File: config.mk
export PLATFORM = asap7
export DESIGN_NAME = fpga_msg_outbox
export DESIGN_NICKNAME = d
export VERILOG_FILES = /design/src/rtl/fpga_msg_outbox_pkg.sv /design/src/rtl/outbox_fifo_mem.sv /design/src/rtl/fpga_msg_outbox.sv
export SDC_FILE = /design/constraint.sdc
export NUM_CORES = 1
export LEC_CHECK = 0
export ABC_AREA = 1
export BUFFER_PORTS_ARGS = -buffer_cell BUFx4_ASAP7_75t_R
export CAP_MARGIN = 20
export CORE_ASPECT_RATIO = 0.6
export CORE_UTILIZATION = 55
export CORNER = TC
export DETAILED_ROUTE_END_ITERATION = 10
export GPL_TIMING_DRIVEN = 0
export PLACE_DENSITY = 0.83
export SYNTH_ARGS = -nofsm -noshare
export SYNTH_HDL_FRONTEND = slang
export SYNTH_HIERARCHICAL = 1
export SYNTH_MINIMUM_KEEP_SIZE = 0
export SYNTH_SLANG_ARGS = --single-unit
File: constraint.sdc
# times in ps, capacitances in fF
create_clock -name CLK -period 350 [get_ports CLK]
set_input_delay 35 -clock CLK [delete_from_list [all_inputs] [get_ports CLK]]
set_output_delay 35 -clock CLK [all_outputs]
set_load 1 [all_outputs]
File: src/rtl/fpga_msg_outbox_pkg.sv
// Shared constants and types for the FPGA message outbox.
// The drain-FSM encodings are fixed so outbox_state can drive LEDs directly.
package fpga_msg_outbox_pkg;

   localparam logic [1:0] OUTBOX_IDLE  = 2'd0;
   localparam logic [1:0] OUTBOX_SEND  = 2'd1;
   localparam logic [1:0] OUTBOX_STALL = 2'd2;

   typedef enum logic [1:0] {
      StIdle  = OUTBOX_IDLE,
      StSend  = OUTBOX_SEND,
      StStall = OUTBOX_STALL
   } outbox_state_e;

endpackage

File: src/rtl/outbox_fifo_mem.sv
// Simple dual-port RAM with a registered read port; no reset on storage so it
// maps onto distributed RAM plus an output register.
module outbox_fifo_mem #(
   parameter int unsigned Width = 32,
   parameter int unsigned AddrW = 4
) (
   input  logic             clk_i,
   input  logic             wr_en_i,
   input  logic [AddrW-1:0] wr_addr_i,
   input  logic [Width-1:0] wr_data_i,
   input  logic             rd_en_i,
   input  logic [AddrW-1:0] rd_addr_i,
   output logic [Width-1:0] rd_data_o
);

   logic [Width-1:0] mem_q [2**AddrW];
   logic [Width-1:0] rd_data_q;

   always_ff @(posedge clk_i) begin
      if (wr_en_i) begin
         mem_q[wr_addr_i] <= wr_data_i;
      end
      if (rd_en_i) begin
         rd_data_q <= mem_q[rd_addr_i];
      end
   end

   assign rd_data_o = rd_data_q;

endmodule

File: src/rtl/fpga_msg_outbox.sv
// Buffers upstream FPGA messages and drains them into a crossbar FIFO,
// stalling on xb_wr_full and raising registered backpressure with slack.
module fpga_msg_outbox
   import fpga_msg_outbox_pkg::*;
#(
   parameter int unsigned XB_SIZE    = 32,
   parameter int unsigned DEPTH_LOG2 = 4,
   parameter int unsigned SLACK      = 2
) (
   input  logic               CLK,
   input  logic               RESET,
   input  logic               fpga_msg_valid,
   input  logic [XB_SIZE-1:0] fpga_msg,
   output logic               fpga_msg_full,
   input  logic               xb_wr_full,
   output logic               xb_wr_en,
   output logic [XB_SIZE-1:0] xb_wr_data,
   output logic               overflow,
   output logic [31:0]        msg_count,
   output logic [1:0]         outbox_state
);

   localparam int unsigned Depth  = 2 ** DEPTH_LOG2;
   localparam int unsigned Thresh = Depth - SLACK;
   localparam logic [DEPTH_LOG2:0]   DepthCnt   = Depth[DEPTH_LOG2:0];
   localparam logic [DEPTH_LOG2:0]   FullThresh = Thresh[DEPTH_LOG2:0];
   localparam logic [DEPTH_LOG2:0]   CntOne     = 1;
   localparam logic [DEPTH_LOG2-1:0] PtrOne     = 1;

   logic [DEPTH_LOG2-1:0] wr_ptr_q, wr_ptr_d;
   logic [DEPTH_LOG2-1:0] rd_ptr_q, rd_ptr_d;
   logic [DEPTH_LOG2:0]   count_q, count_d;
   outbox_state_e         state_q, state_d;
   logic                  wr_en_q, wr_en_d;
   logic                  full_q, full_d;
   logic                  overflow_q, overflow_d;
   logic [31:0]           msg_count_q, msg_count_d;
   logic                  accept;
   logic                  pop;

   always_comb begin
      accept = fpga_msg_valid && (count_q < DepthCnt);
      pop    = (count_q != '0) && !xb_wr_full;

      wr_ptr_d = accept ? wr_ptr_q + PtrOne : wr_ptr_q;
      rd_ptr_d = pop ? rd_ptr_q + PtrOne : rd_ptr_q;

      case ({accept, pop})
         2'b10:   count_d = count_q + CntOne;
         2'b01:   count_d = count_q - CntOne;
         default: count_d = count_q;
      endcase

      // Every state shares the same exits: stall on a blocked non-empty
      // buffer, send whenever an entry can go out, otherwise idle.
      if ((count_q != '0) && xb_wr_full) begin
         state_d = StStall;
      end else if (pop) begin
         state_d = StSend;
      end else begin
         state_d = StIdle;
      end

      wr_en_d     = pop;
      full_d      = (count_d >= FullThresh);
      overflow_d  = overflow_q || (fpga_msg_valid && (count_q == DepthCnt));
      msg_count_d = msg_count_q + {31'd0, wr_en_q};
   end

   always_ff @(posedge CLK) begin
      if (RESET) begin
         wr_ptr_q    <= '0;
         rd_ptr_q    <= '0;
         count_q     <= '0;
         state_q     <= StIdle;
         wr_en_q     <= 1'b0;
         full_q      <= 1'b0;
         overflow_q  <= 1'b0;
         msg_count_q <= '0;
      end else begin
         wr_ptr_q    <= wr_ptr_d;
         rd_ptr_q    <= rd_ptr_d;
         count_q     <= count_d;
         state_q     <= state_d;
         wr_en_q     <= wr_en_d;
         full_q      <= full_d;
         overflow_q  <= overflow_d;
         msg_count_q <= msg_count_d;
      end
   end

   // The RAM read register doubles as the xb_wr_data output register.
   outbox_fifo_mem #(
      .Width (XB_SIZE),
      .AddrW (DEPTH_LOG2)
   ) u_mem (
      .clk_i     (CLK),
      .wr_en_i   (accept),
      .wr_addr_i (wr_ptr_q),
      .wr_data_i (fpga_msg),
      .rd_en_i   (pop),
      .rd_addr_i (rd_ptr_q),
      .rd_data_o (xb_wr_data)
   );

   assign fpga_msg_full = full_q;
   assign xb_wr_en      = wr_en_q;
   assign overflow      = overflow_q;
   assign msg_count     = msg_count_q;
   assign outbox_state  = state_q;

endmodule

==> results.ini, run 1 <==
[placement]
dp_hpwl_um = 8202
numPortBuffers = 104
gp_congestion = 0.6446

[setup_path]
required_ps = 448
critPathLaunchType = flip-flop
cp.arrival_ps = 437
criticalPathCategory = reg2reg
end_kind = flip-flop
cp_max_fo = 10

[route]
post_drt_wl_per_cell_um = 3.103
final_antenna_net_count = 0
drt_first_iter_violations = 721
first_pass_iters = 4
vias = 30522
viasPerCell = 8.170
drcViolationCount = 0
drt-total-wl_um = 11590

[flow_run]
max_cap_violations = 0

[sta]
finalHoldViolCount = 0
slew_violations = 0
slew_headroom = 0.6892
fmax_mhz = 2942
rsz0062_at_grt = false
period_share = 0.9712
min_period_ps = 339.9
clock_skew_ps = 12.95
tightest_slew_ps = 99.46
setup_viol = 0
setup_tns_ps = 0

[pwr]
pwr_density_cell_nw_per_um2 = 16330
p_total_mw = 7.435
p_leak_nw = 416.1
vdd_drop_max_v = 0.006419

[logic_synthesis]
synth_area_um2 = 421.1
synth_cell_types = 33
synth_seq_area_share = 0.4113
async_reset_ff_frac = 0
avgSynthCellArea_um2 = 0.1273
synth_top_cell_by_area = DFFHQNx1
synth_top_area_frac = 0.4113
yosys_most_used_dff = DFFHQNx1
syn-num-nets = 3345
ys_seq_elements = 594
synth.yosys.warnings = 33
synth_cells = 3308
synth_area_leaders = DFFHQNx1, NOR2x1, AO21x1

[global_route]
grt_pass1_vias = 25658
grt_max_degree = 27
grt_pass1_wl_um = 16320
grt-ovfl-total = 0
grt.total_usage = 0.1522

[floorplan]
die_width_um = 37.72
ios = 105
fp.dieH_um = 23.43
fp-row-count = 79
core-area_um2 = 761.4
start_util = 0.5531
die_area_um2 = 883.9

[min_path]
hold_class = in2reg

[final_layout]
fillers = 3861
syn_to_final_growth_pct = 8.126
diodes = 0
ff_latch_area_um2 = 173.2
nets = 3553
finalCoreUtilization = 0.5980
layout-drive-gt1-share = 0.1789
multiInputGateArea_um2 = 207.0

[cts]
h-tree-depth = 1
cts_buffers = 29
clk_latency_ps = 109
postCtsSetupRepairBufs = 0
cts-root-buf = BUFx8
clkTransAtPathRegs_ps = 21
clockBufferDepth = 3
cts_tree = built
clock_sinks = 594

[run_status]
outcome = completed

logic make-up after synthesis:
group / Yosys count / share of synthesized area
xor gates and xnor gates: 2 / 0.0007617
adders and majority gates: 1 / 0.0004847
AOI/OAI and AO/OA: 1143 / 0.2861
DFF: 594 / 0.4113
and+or+nand+nor: 973 / 0.2044
buffers and inverters: 595 / 0.09698
Yosys cell counts (3+ instances only):
library cell / count
NAND2x1: 155
BUFx4f: 12
AOI211x1: 63
BUFx5: 4
BUFx3: 70
AO21x1: 553
OA21x2: 28
AOI21x1: 337
AND3x1: 50
OR4x1: 3
BUFx6f: 66
AND2x2: 30
INVx1: 323
OR2x2: 62
OR3x1: 13
BUFx2: 106
OAI21x1: 161
NAND2x2: 3
DFFHQNx1: 594
NOR2x1: 648
INVx2: 8
BUFx4: 3
cell type report:
| class | count | area share |
|---|---|---|
| Buffer | 263 | 0.05758 |
| Clock buffer | 46 | 0.02591 |
| Clock inverter | 7 | 0.001441 |
| Timing Repair Buffer | 177 | 0.03500 |
| Inverter | 332 | 0.03225 |
| Sequential cell | 594 | 0.3804 |
| Tap cell | 198 | 0.01268 |
| Multi-Input combinational cell | 2119 | 0.4547 |
critical path, cell delays in order (launching register included):
cell and delay [ps]:
DFFHQNx1 70, NAND2x1 25, NOR2x1 20, AOI21x1 32, BUFx2 47, INVx2 27
BUFx3 39, AOI21x1 39, AOI21x1 15
layer usage:
metal | wire [um] | track usage | up-vias
M1 | - | - | 11045
M2 | 4154 | 0.3982 | 16278
M3 | 4480 | 0.2455 | 2905
M4 | 2651 | 0.09044 | 254
M5 | 236 | 0.01926 | 38
M6 | 68 | 0.005913 | 2
M7 | 1 | 0 | -
final timing paths:
| kind | start | to | slack (ps) | cells past startpoint |
|---|---|---|---|---|
| worst min-delay path | fpga_msg[0] | u_mem/mem_q[14][0]$_DFFE_PP_ | 3 | 4 |
| worst max-delay path | count_q[2]$_SDFF_PP0_ | u_mem/rd_data_o[16]$_DFFE_PP_ | 10 | 8 |
| worst max register to register | count_q[2]$_SDFF_PP0_ | u_mem/rd_data_o[16]$_DFFE_PP_ | 10 | 8 |
| worst min register to register | msg_count[19]$_SDFF_PP0_ | msg_count[19]$_SDFF_PP0_ | 60 | 1 |
power by group:
part           internal (mW)  total (mW)  switching (mW)
sequential              2.74        3.04           0.297
combinational           1.23        2.97            1.74
clock                  0.715        1.42           0.709
total                   4.69        7.44            2.75
state kept, by name (all words and copies together) (netlist names):
register,flops
fpga_msg_full,1
msg_count,32
rd_ptr_q,4
u_mem/rd_data_o,32
outbox_state,2
count_q,5
xb_wr_en,1
overflow,1
wr_ptr_q,4
u_mem/mem_q,512
repair_timing:
action	CTS	global route
endpoints found under the setup margin	13	16
endpoints found under the hold margin	282	1
gates resized for setup	3	1
hold buffers	72	1
stage by stage:
step                      setup slack [ps]  hold WS (ps)  area (um2)  std cells
after floorplan                      57.49         43.20       421.1       3308
after global placement               8.044         60.05       437.5       3610
after detailed placement             2.895         60.26       437.5       3610
after CTS                            4.494        0.4846       455.2       3735
after global routing                 2.976         1.644       455.3       3736
final                                10.08         3.163       455.3       3736
cell usage in the layout (no fill, tap or decap), types with 2 or more instances in the layout:
master,Yosys,final
AND2x2,30,30
AND3x1,50,50
AO21x1,553,553
AOI211x1,63,63
AOI21x1,337,337
BUFx10,0,6
BUFx12f,2,2
BUFx16f,0,26
BUFx2,106,181
BUFx24,0,2
BUFx3,70,73
BUFx4,3,107
BUFx4f,12,16
BUFx5,4,4
BUFx6f,66,66
BUFx8,0,3
DFFHQNx1,594,594
INVx1,323,322
INVx2,8,9
INVx3,1,5
NAND2x1,155,155
NAND2x2,3,3
NAND3x1,2,2
NOR2x1,648,648
NOR2x2,2,2
NOR3x1,2,2
OA21x2,28,28
OAI21x1,161,161
OR2x2,62,62
OR3x1,13,13
OR4x1,3,3
XOR2x2,2,2
No activity file was read; power rests on OpenSTA's default activity.
==> inputs of run 2 (changes only) <==
ABC_AREA = unset   (was 1)
PLACE_DENSITY = 0.71   (was 0.83)
==> results.ini, run 2 <==
[setup_path]
critPathLaunchType = flip-flop
criticalPathCategory = reg2reg
r2r_cells = 10
cp_max_fo = 5
cp.arrival_ps = 446
required_ps = 445
end_kind = flip-flop
worst-r2r-setup-slack_ps = -0.7

[logic_synthesis]
avgSynthCellArea_um2 = 0.1285
async_reset_ff_frac = 0
synth_top_area_frac = 0.4548
synth_area_leaders = DFFHQNx1, AO21x1, NOR2x1
synth_cell_types = 39
synth_area_um2 = 380.9
yosysMostFrequentCell = DFFHQNx1
syn-num-nets = 3001
synth_seq_area_share = 0.4548
ys_seq_elements = 594
synth_common_cells = DFFHQNx1, AO21x1, NOR2x1
synth_top_cell_by_area = DFFHQNx1
synth_cells = 2964
synth.yosys.warnings = 33
yosys_most_used_dff = DFFHQNx1

[floorplan]
core-area_um2 = 686.7
fp.dieH_um = 22.38
die_area_um2 = 805.2
ios = 105
fp-row-count = 75
die_width_um = 35.97
start_util = 0.5546

[flow_run]
max_cap_violations = 0

[pwr]
vdd_drop_max_v = 0.007469
pwr_density_cell_nw_per_um2 = 14050
p_leak_nw = 391.5

[sta]
worst_hold_slack_ps = 4.376
slew_violations = 0
finalHoldViolCount = 0
clock_skew_ps = 15.68
min_period_ps = 350.7
setup_viol = 2
period_share = 1.002
tightest_slew_ps = 93.59
fmax_mhz = 2852
slew_headroom = 0.7075
rsz0062_at_grt = true
setup_tns_ps = -0.7088
setup_ws_ps = -0.6726

[placement]
numPortBuffers = 103
gp_congestion = 0.6434
dp_hpwl_um = 8051

[final_layout]
final_common_cell = DFFHQNx1
diodes = 0
syn_to_final_growth_pct = 9.540
layout-drive-gt1-share = 0.2576
multiInputGateArea_um2 = 180.1
largest_register = u_mem/mem_q
final_cell_mix = DFFHQNx1, AO21x1, NOR2x1
fillers = 3464
nets = 3225
ff_latch_area_um2 = 173.2
largest_reg_flops = 512

[cts]
clk_latency_ps = 108
clockBufferDepth = 3
cts_buffers = 29
cts-root-buf = BUFx8
clock_sinks = 594
cts_tree = built
clkTransAtPathRegs_ps = 20
h-tree-depth = 1

[route]
drt-total-wl_um = 11200
first_pass_iters = 6
drcViolationCount = 0
drt_first_iter_violations = 757
vias = 28714
viasPerCell = 8.450
post_drt_wl_per_cell_um = 3.296
final_antenna_net_count = 0

[run_status]
violations = negative setup slack
outcome = finished, violations left

[global_route]
grt-ovfl-total = 0
grt_pass1_wl_um = 15630
grt_pass1_vias = 24590
grt.total_usage = 0.1609
grt_max_degree = 27

[min_path]
hold_class = in2reg
hold_depth = 4

## run 2: cell count changes after synthesis, sizes merged, moves of 42 or more
cell	before	now
AND2	31	73
AO33	0	46
AOI21	337	4
AOI211	63	2
INV	332	212
NAND2	158	318
NOR2	650	523
OA211	1	146
OAI21	161	21
OR2	62	17
OR4	3	57
## run 2: metal layers
layer / wire (um) / vias up / track usage / share of wire
M1: - / 10280 / - / -
M2: 3984 / 15337 / 0.3962 / 0.36
M3: 4259 / 2823 / 0.2563 / 0.38
M4: 2769 / 248 / 0.1345 / 0.25
M5: 148 / 26 / 0.01322 / 0.013
M6: 37 / 0 / 0.003411 / 0.0033
M7: 0 / - / 0 / 0
## run 2: stage by stage
| stage | instance area [um2] | total power, mW | setup slack, ps | instances | util |
|---|---|---|---|---|---|
| 2_1_floorplan | 381.2 | 4.056 | -18.03 | 2964 | - |
| 3_3_place_gp | 397.1 | 4.420 | -51.12 | 3255 | 0.5783 |
| 3_5_place_dp | 397.1 | 4.439 | -60.96 | 3255 | 0.5783 |
| 4_1_cts | 416.5 | 5.822 | -0.7724 | 3396 | 0.6065 |
| 5_1_grt | 417.2 | 5.971 | -10.08 | 3398 | 0.6075 |
| 6_report | 417.2 | 5.863 | -0.6726 | 3398 | 0.6075 |
## run 2: logic make-up (layout without fill, tap and decap cells)
group                      Yosys count  after routing  synth area share
adders and majority gates            1              1         0.0005359
buffers and inverters              455            701           0.07335
xor gates and xnor gates            13             13          0.005474
AOI/OAI and AO/OA                  846            846            0.2200
and+or+nand+nor                   1055           1055            0.2458
DFF                                594            594            0.4548
## run 2: critical path: stages (launching register included)
cell	delay, ps
DFFHQNx1	54
BUFx6f	22
AND5x2	36
NOR2x2	19
AND2x4	26
FAx1	45
BUFx3	27
AO32x1	30
AO221x1	33
AOI211x1	21
AND2x2	23
## run 2: final cells by class
type / instances / area share
multi-input cells: 1915 / 0.4317
flip-flops and latches: 594 / 0.4153
clock buffers: 43 / 0.02691
well taps: 188 / 0.01314
clock inverters: 10 / 0.002866
plain buffers: 243 / 0.04620
repair buffers: 193 / 0.04138
inverters: 212 / 0.02251
## run 2: path summary, 6_finish.rpt
check	start	to
min reg2reg	msg_count[16]$_SDFF_PP0_	msg_count[16]$_SDFF_PP0_
max reg2reg	count_q[4]$_SDFF_PP0_	count_q[1]$_SDFF_PP0_
max	count_q[4]$_SDFF_PP0_	count_q[1]$_SDFF_PP0_
min	xb_wr_full	outbox_state[1]$_SDFF_PP0_
## run 2: repair_timing
item	CTS	global route
setup buffers	11	2
pin swaps	4	2
cloned	0	0
endpoints found under the setup margin	109	246
hold buffers	77	0
resized for setup	15	31
hold endpoints to repair	226	0
## run 2: power breakdown
part           switching (mW)  internal, mW
Sequential              0.227          2.55
Combinational           0.825         0.860
Clock                   0.712         0.687
==> inputs of run 3 (changes only) <==
ABC_AREA = 1   (was unset)
CORE_UTILIZATION = 30   (was 55)
PLACE_DENSITY = 0.44   (was 0.71)
clock period = 425 ps   (was 350 ps; I/O delays follow)
==> results.ini, run 3 (same netlist as run 1, synthesis figures left out) <==
[pwr]
switchingPower_mw = 2.363
switching_share = 0.3610
pwr_density_cell_nw_per_um2 = 14200
p_comb_frac = 0.382
p_leak_nw = 423.1
power_frac_seq = 0.382
p_int_mw = 4.181
vdd_drop_max_v = 0.006170
clockPowerShare = 0.236

[final_layout]
largest_register = u_mem/mem_q
multiInputGateArea_um2 = 207.0
fillers = 6748
final_cell_mix = NOR2x1, DFFHQNx1, AO21x1
fin_area_um2 = 460.7
diodes = 0
syn_to_final_growth_pct = 9.408
ff_latch_area_um2 = 173.2
final_common_cell = NOR2x1
layout-drive-gt1-share = 0.1726
nets = 3526
largest_reg_flops = 512

[sta]
slew_violations = 0
clock_skew_ps = 8.044
tightest_slew_ps = 109.7
min_period_ps = 366.7
setup_tns_ps = 0
period_share = 0.8627
setup_viol = 0
finalHoldViolCount = 0
setup_ws_ps = 58.33
slew_headroom = 0.6571
rsz0062_at_grt = false
fmax_mhz = 2727

[floorplan]
die_area_um2 = 1562
ios = 105
fp-row-count = 107
start_util = 0.3016
core-area_um2 = 1396
fp.dieH_um = 31.02
die_width_um = 50.37

[placement]
numPortBuffers = 104
dp_hpwl_um = 10330
gp_congestion = 0.5874
place_area_um2 = 439.5
place_ws_ps = 68.53

[setup_path]
endpoint = u_mem/rd_data_o[9]$_DFFE_PP_
r2r_cells = 8
reg2reg_from = count_q[2]$_SDFF_PP0_
cp-startpoint = count_q[2]$_SDFF_PP0_
end_kind = flip-flop
critPathLaunchType = flip-flop
criticalPathCategory = reg2reg
r2r_end = u_mem/rd_data_o[9]$_DFFE_PP_
worst-r2r-setup-slack_ps = 58
required_ps = 500
cp_max_fo = 10
cp.arrival_ps = 441

[cts]
clk_latency_ps = 85
clockBufferDepth = 3
ctsResizeCount = 0
h-tree-depth = 2
cts_buffers = 34
cts_tree = built
clock_sinks = 594
cts-root-buf = BUFx16f
clkTransAtPathRegs_ps = 18

[route]
vias = 30216
drt_first_iter_violations = 444
drcViolationCount = 0
final_antenna_net_count = 0
post_drt_wl_per_cell_um = 3.784
first_pass_iters = 5
viasPerCell = 7.994
drt-total-wl_um = 14310

[global_route]
grt.total_usage = 0.1065
grt_pass1_wl_um = 19110
grt-ovfl-total = 0
grt_max_degree = 25
grt_pass1_vias = 24708

[run_status]
outcome = completed

[flow_run]
max_cap_violations = 0

[min_path]
hold_class = in2reg

-- run 3: per-stage QoR --
stage,total power [mW],hold slack [ps],utilization,std cells
after floorplan,4.476,50.70,-,3308
after global placement,5.046,58.84,0.3148,3680
after CTS,6.562,0.01685,0.3300,3780
after detailed placement,5.046,60.14,0.3148,3680
after global routing,6.738,5.480,0.3300,3780
final,6.544,12.30,0.3300,3780
-- run 3: worst max-delay path, cell delays in order, from the launching register on --
cell and delay [ps]:
DFFHQNx1 71, NAND2x1 25, NOR2x1 20, AOI21x1 32
BUFx2 41, INVx1 33, BUFx2 52, AOI21x1 47
AOI21x1 16
-- run 3: repair_timing --
action	CTS	global route
setup buffers	0	0
endpoints found under the hold margin	198	0
hold buffers	41	0
-- run 3: layout make-up --
cell class / count / share of cell area
clock buffer: 53 / 0.03760
clock inverter: 6 / 0.001899
buffer: 263 / 0.05681
timing repair buffer: 145 / 0.02953
multi-input combinational: 2119 / 0.4494
sequential: 594 / 0.3760
tap: 268 / 0.01696
inverter: 332 / 0.03184
-- run 3: power by group through the flow --
| stage | Combinational (mW) | Clock [mW] | Sequential [mW] |
|---|---|---|---|
| finish | 2.50 | 1.55 | 2.50 |
| global route | 2.62 | 1.61 | 2.52 |
| CTS | 2.50 | 1.56 | 2.50 |
| detailed placement | 2.49 | 0 | 2.56 |
| global placement | 2.48 | 0 | 2.56 |
| floorplan | 1.94 | 0 | 2.53 |
-- run 3: routing by layer --
layer  share of wire  GRT usage  wire, um  up-vias
M1                 -          -         -    10993
M2              0.51     0.3092      7356    17525
M3              0.38     0.1663      5410     1521
M4             0.094    0.04029      1339      177
M5             0.014    0.01111       198        0
M6                 0          0         0        0
M7                 0          0         0        -
-- run 3: worst min-delay path by stage --
stage / startpoint / end / cells after the start
4_1_cts: xb_wr_full / outbox_state[0]$_SDFF_PP0_ / 5
3_3_place_gp: msg_count[19]$_SDFF_PP0_ / msg_count[19]$_SDFF_PP0_ / 1
3_5_place_dp: msg_count[19]$_SDFF_PP0_ / msg_count[19]$_SDFF_PP0_ / 1
5_1_grt: fpga_msg[15] / u_mem/mem_q[14][15]$_DFFE_PP_ / 3
6_report: fpga_msg[0] / u_mem/mem_q[10][0]$_DFFE_PP_ / 3
2_1_floorplan: fpga_msg[26] / u_mem/mem_q[0][26]$_DFFE_PP_ / 1
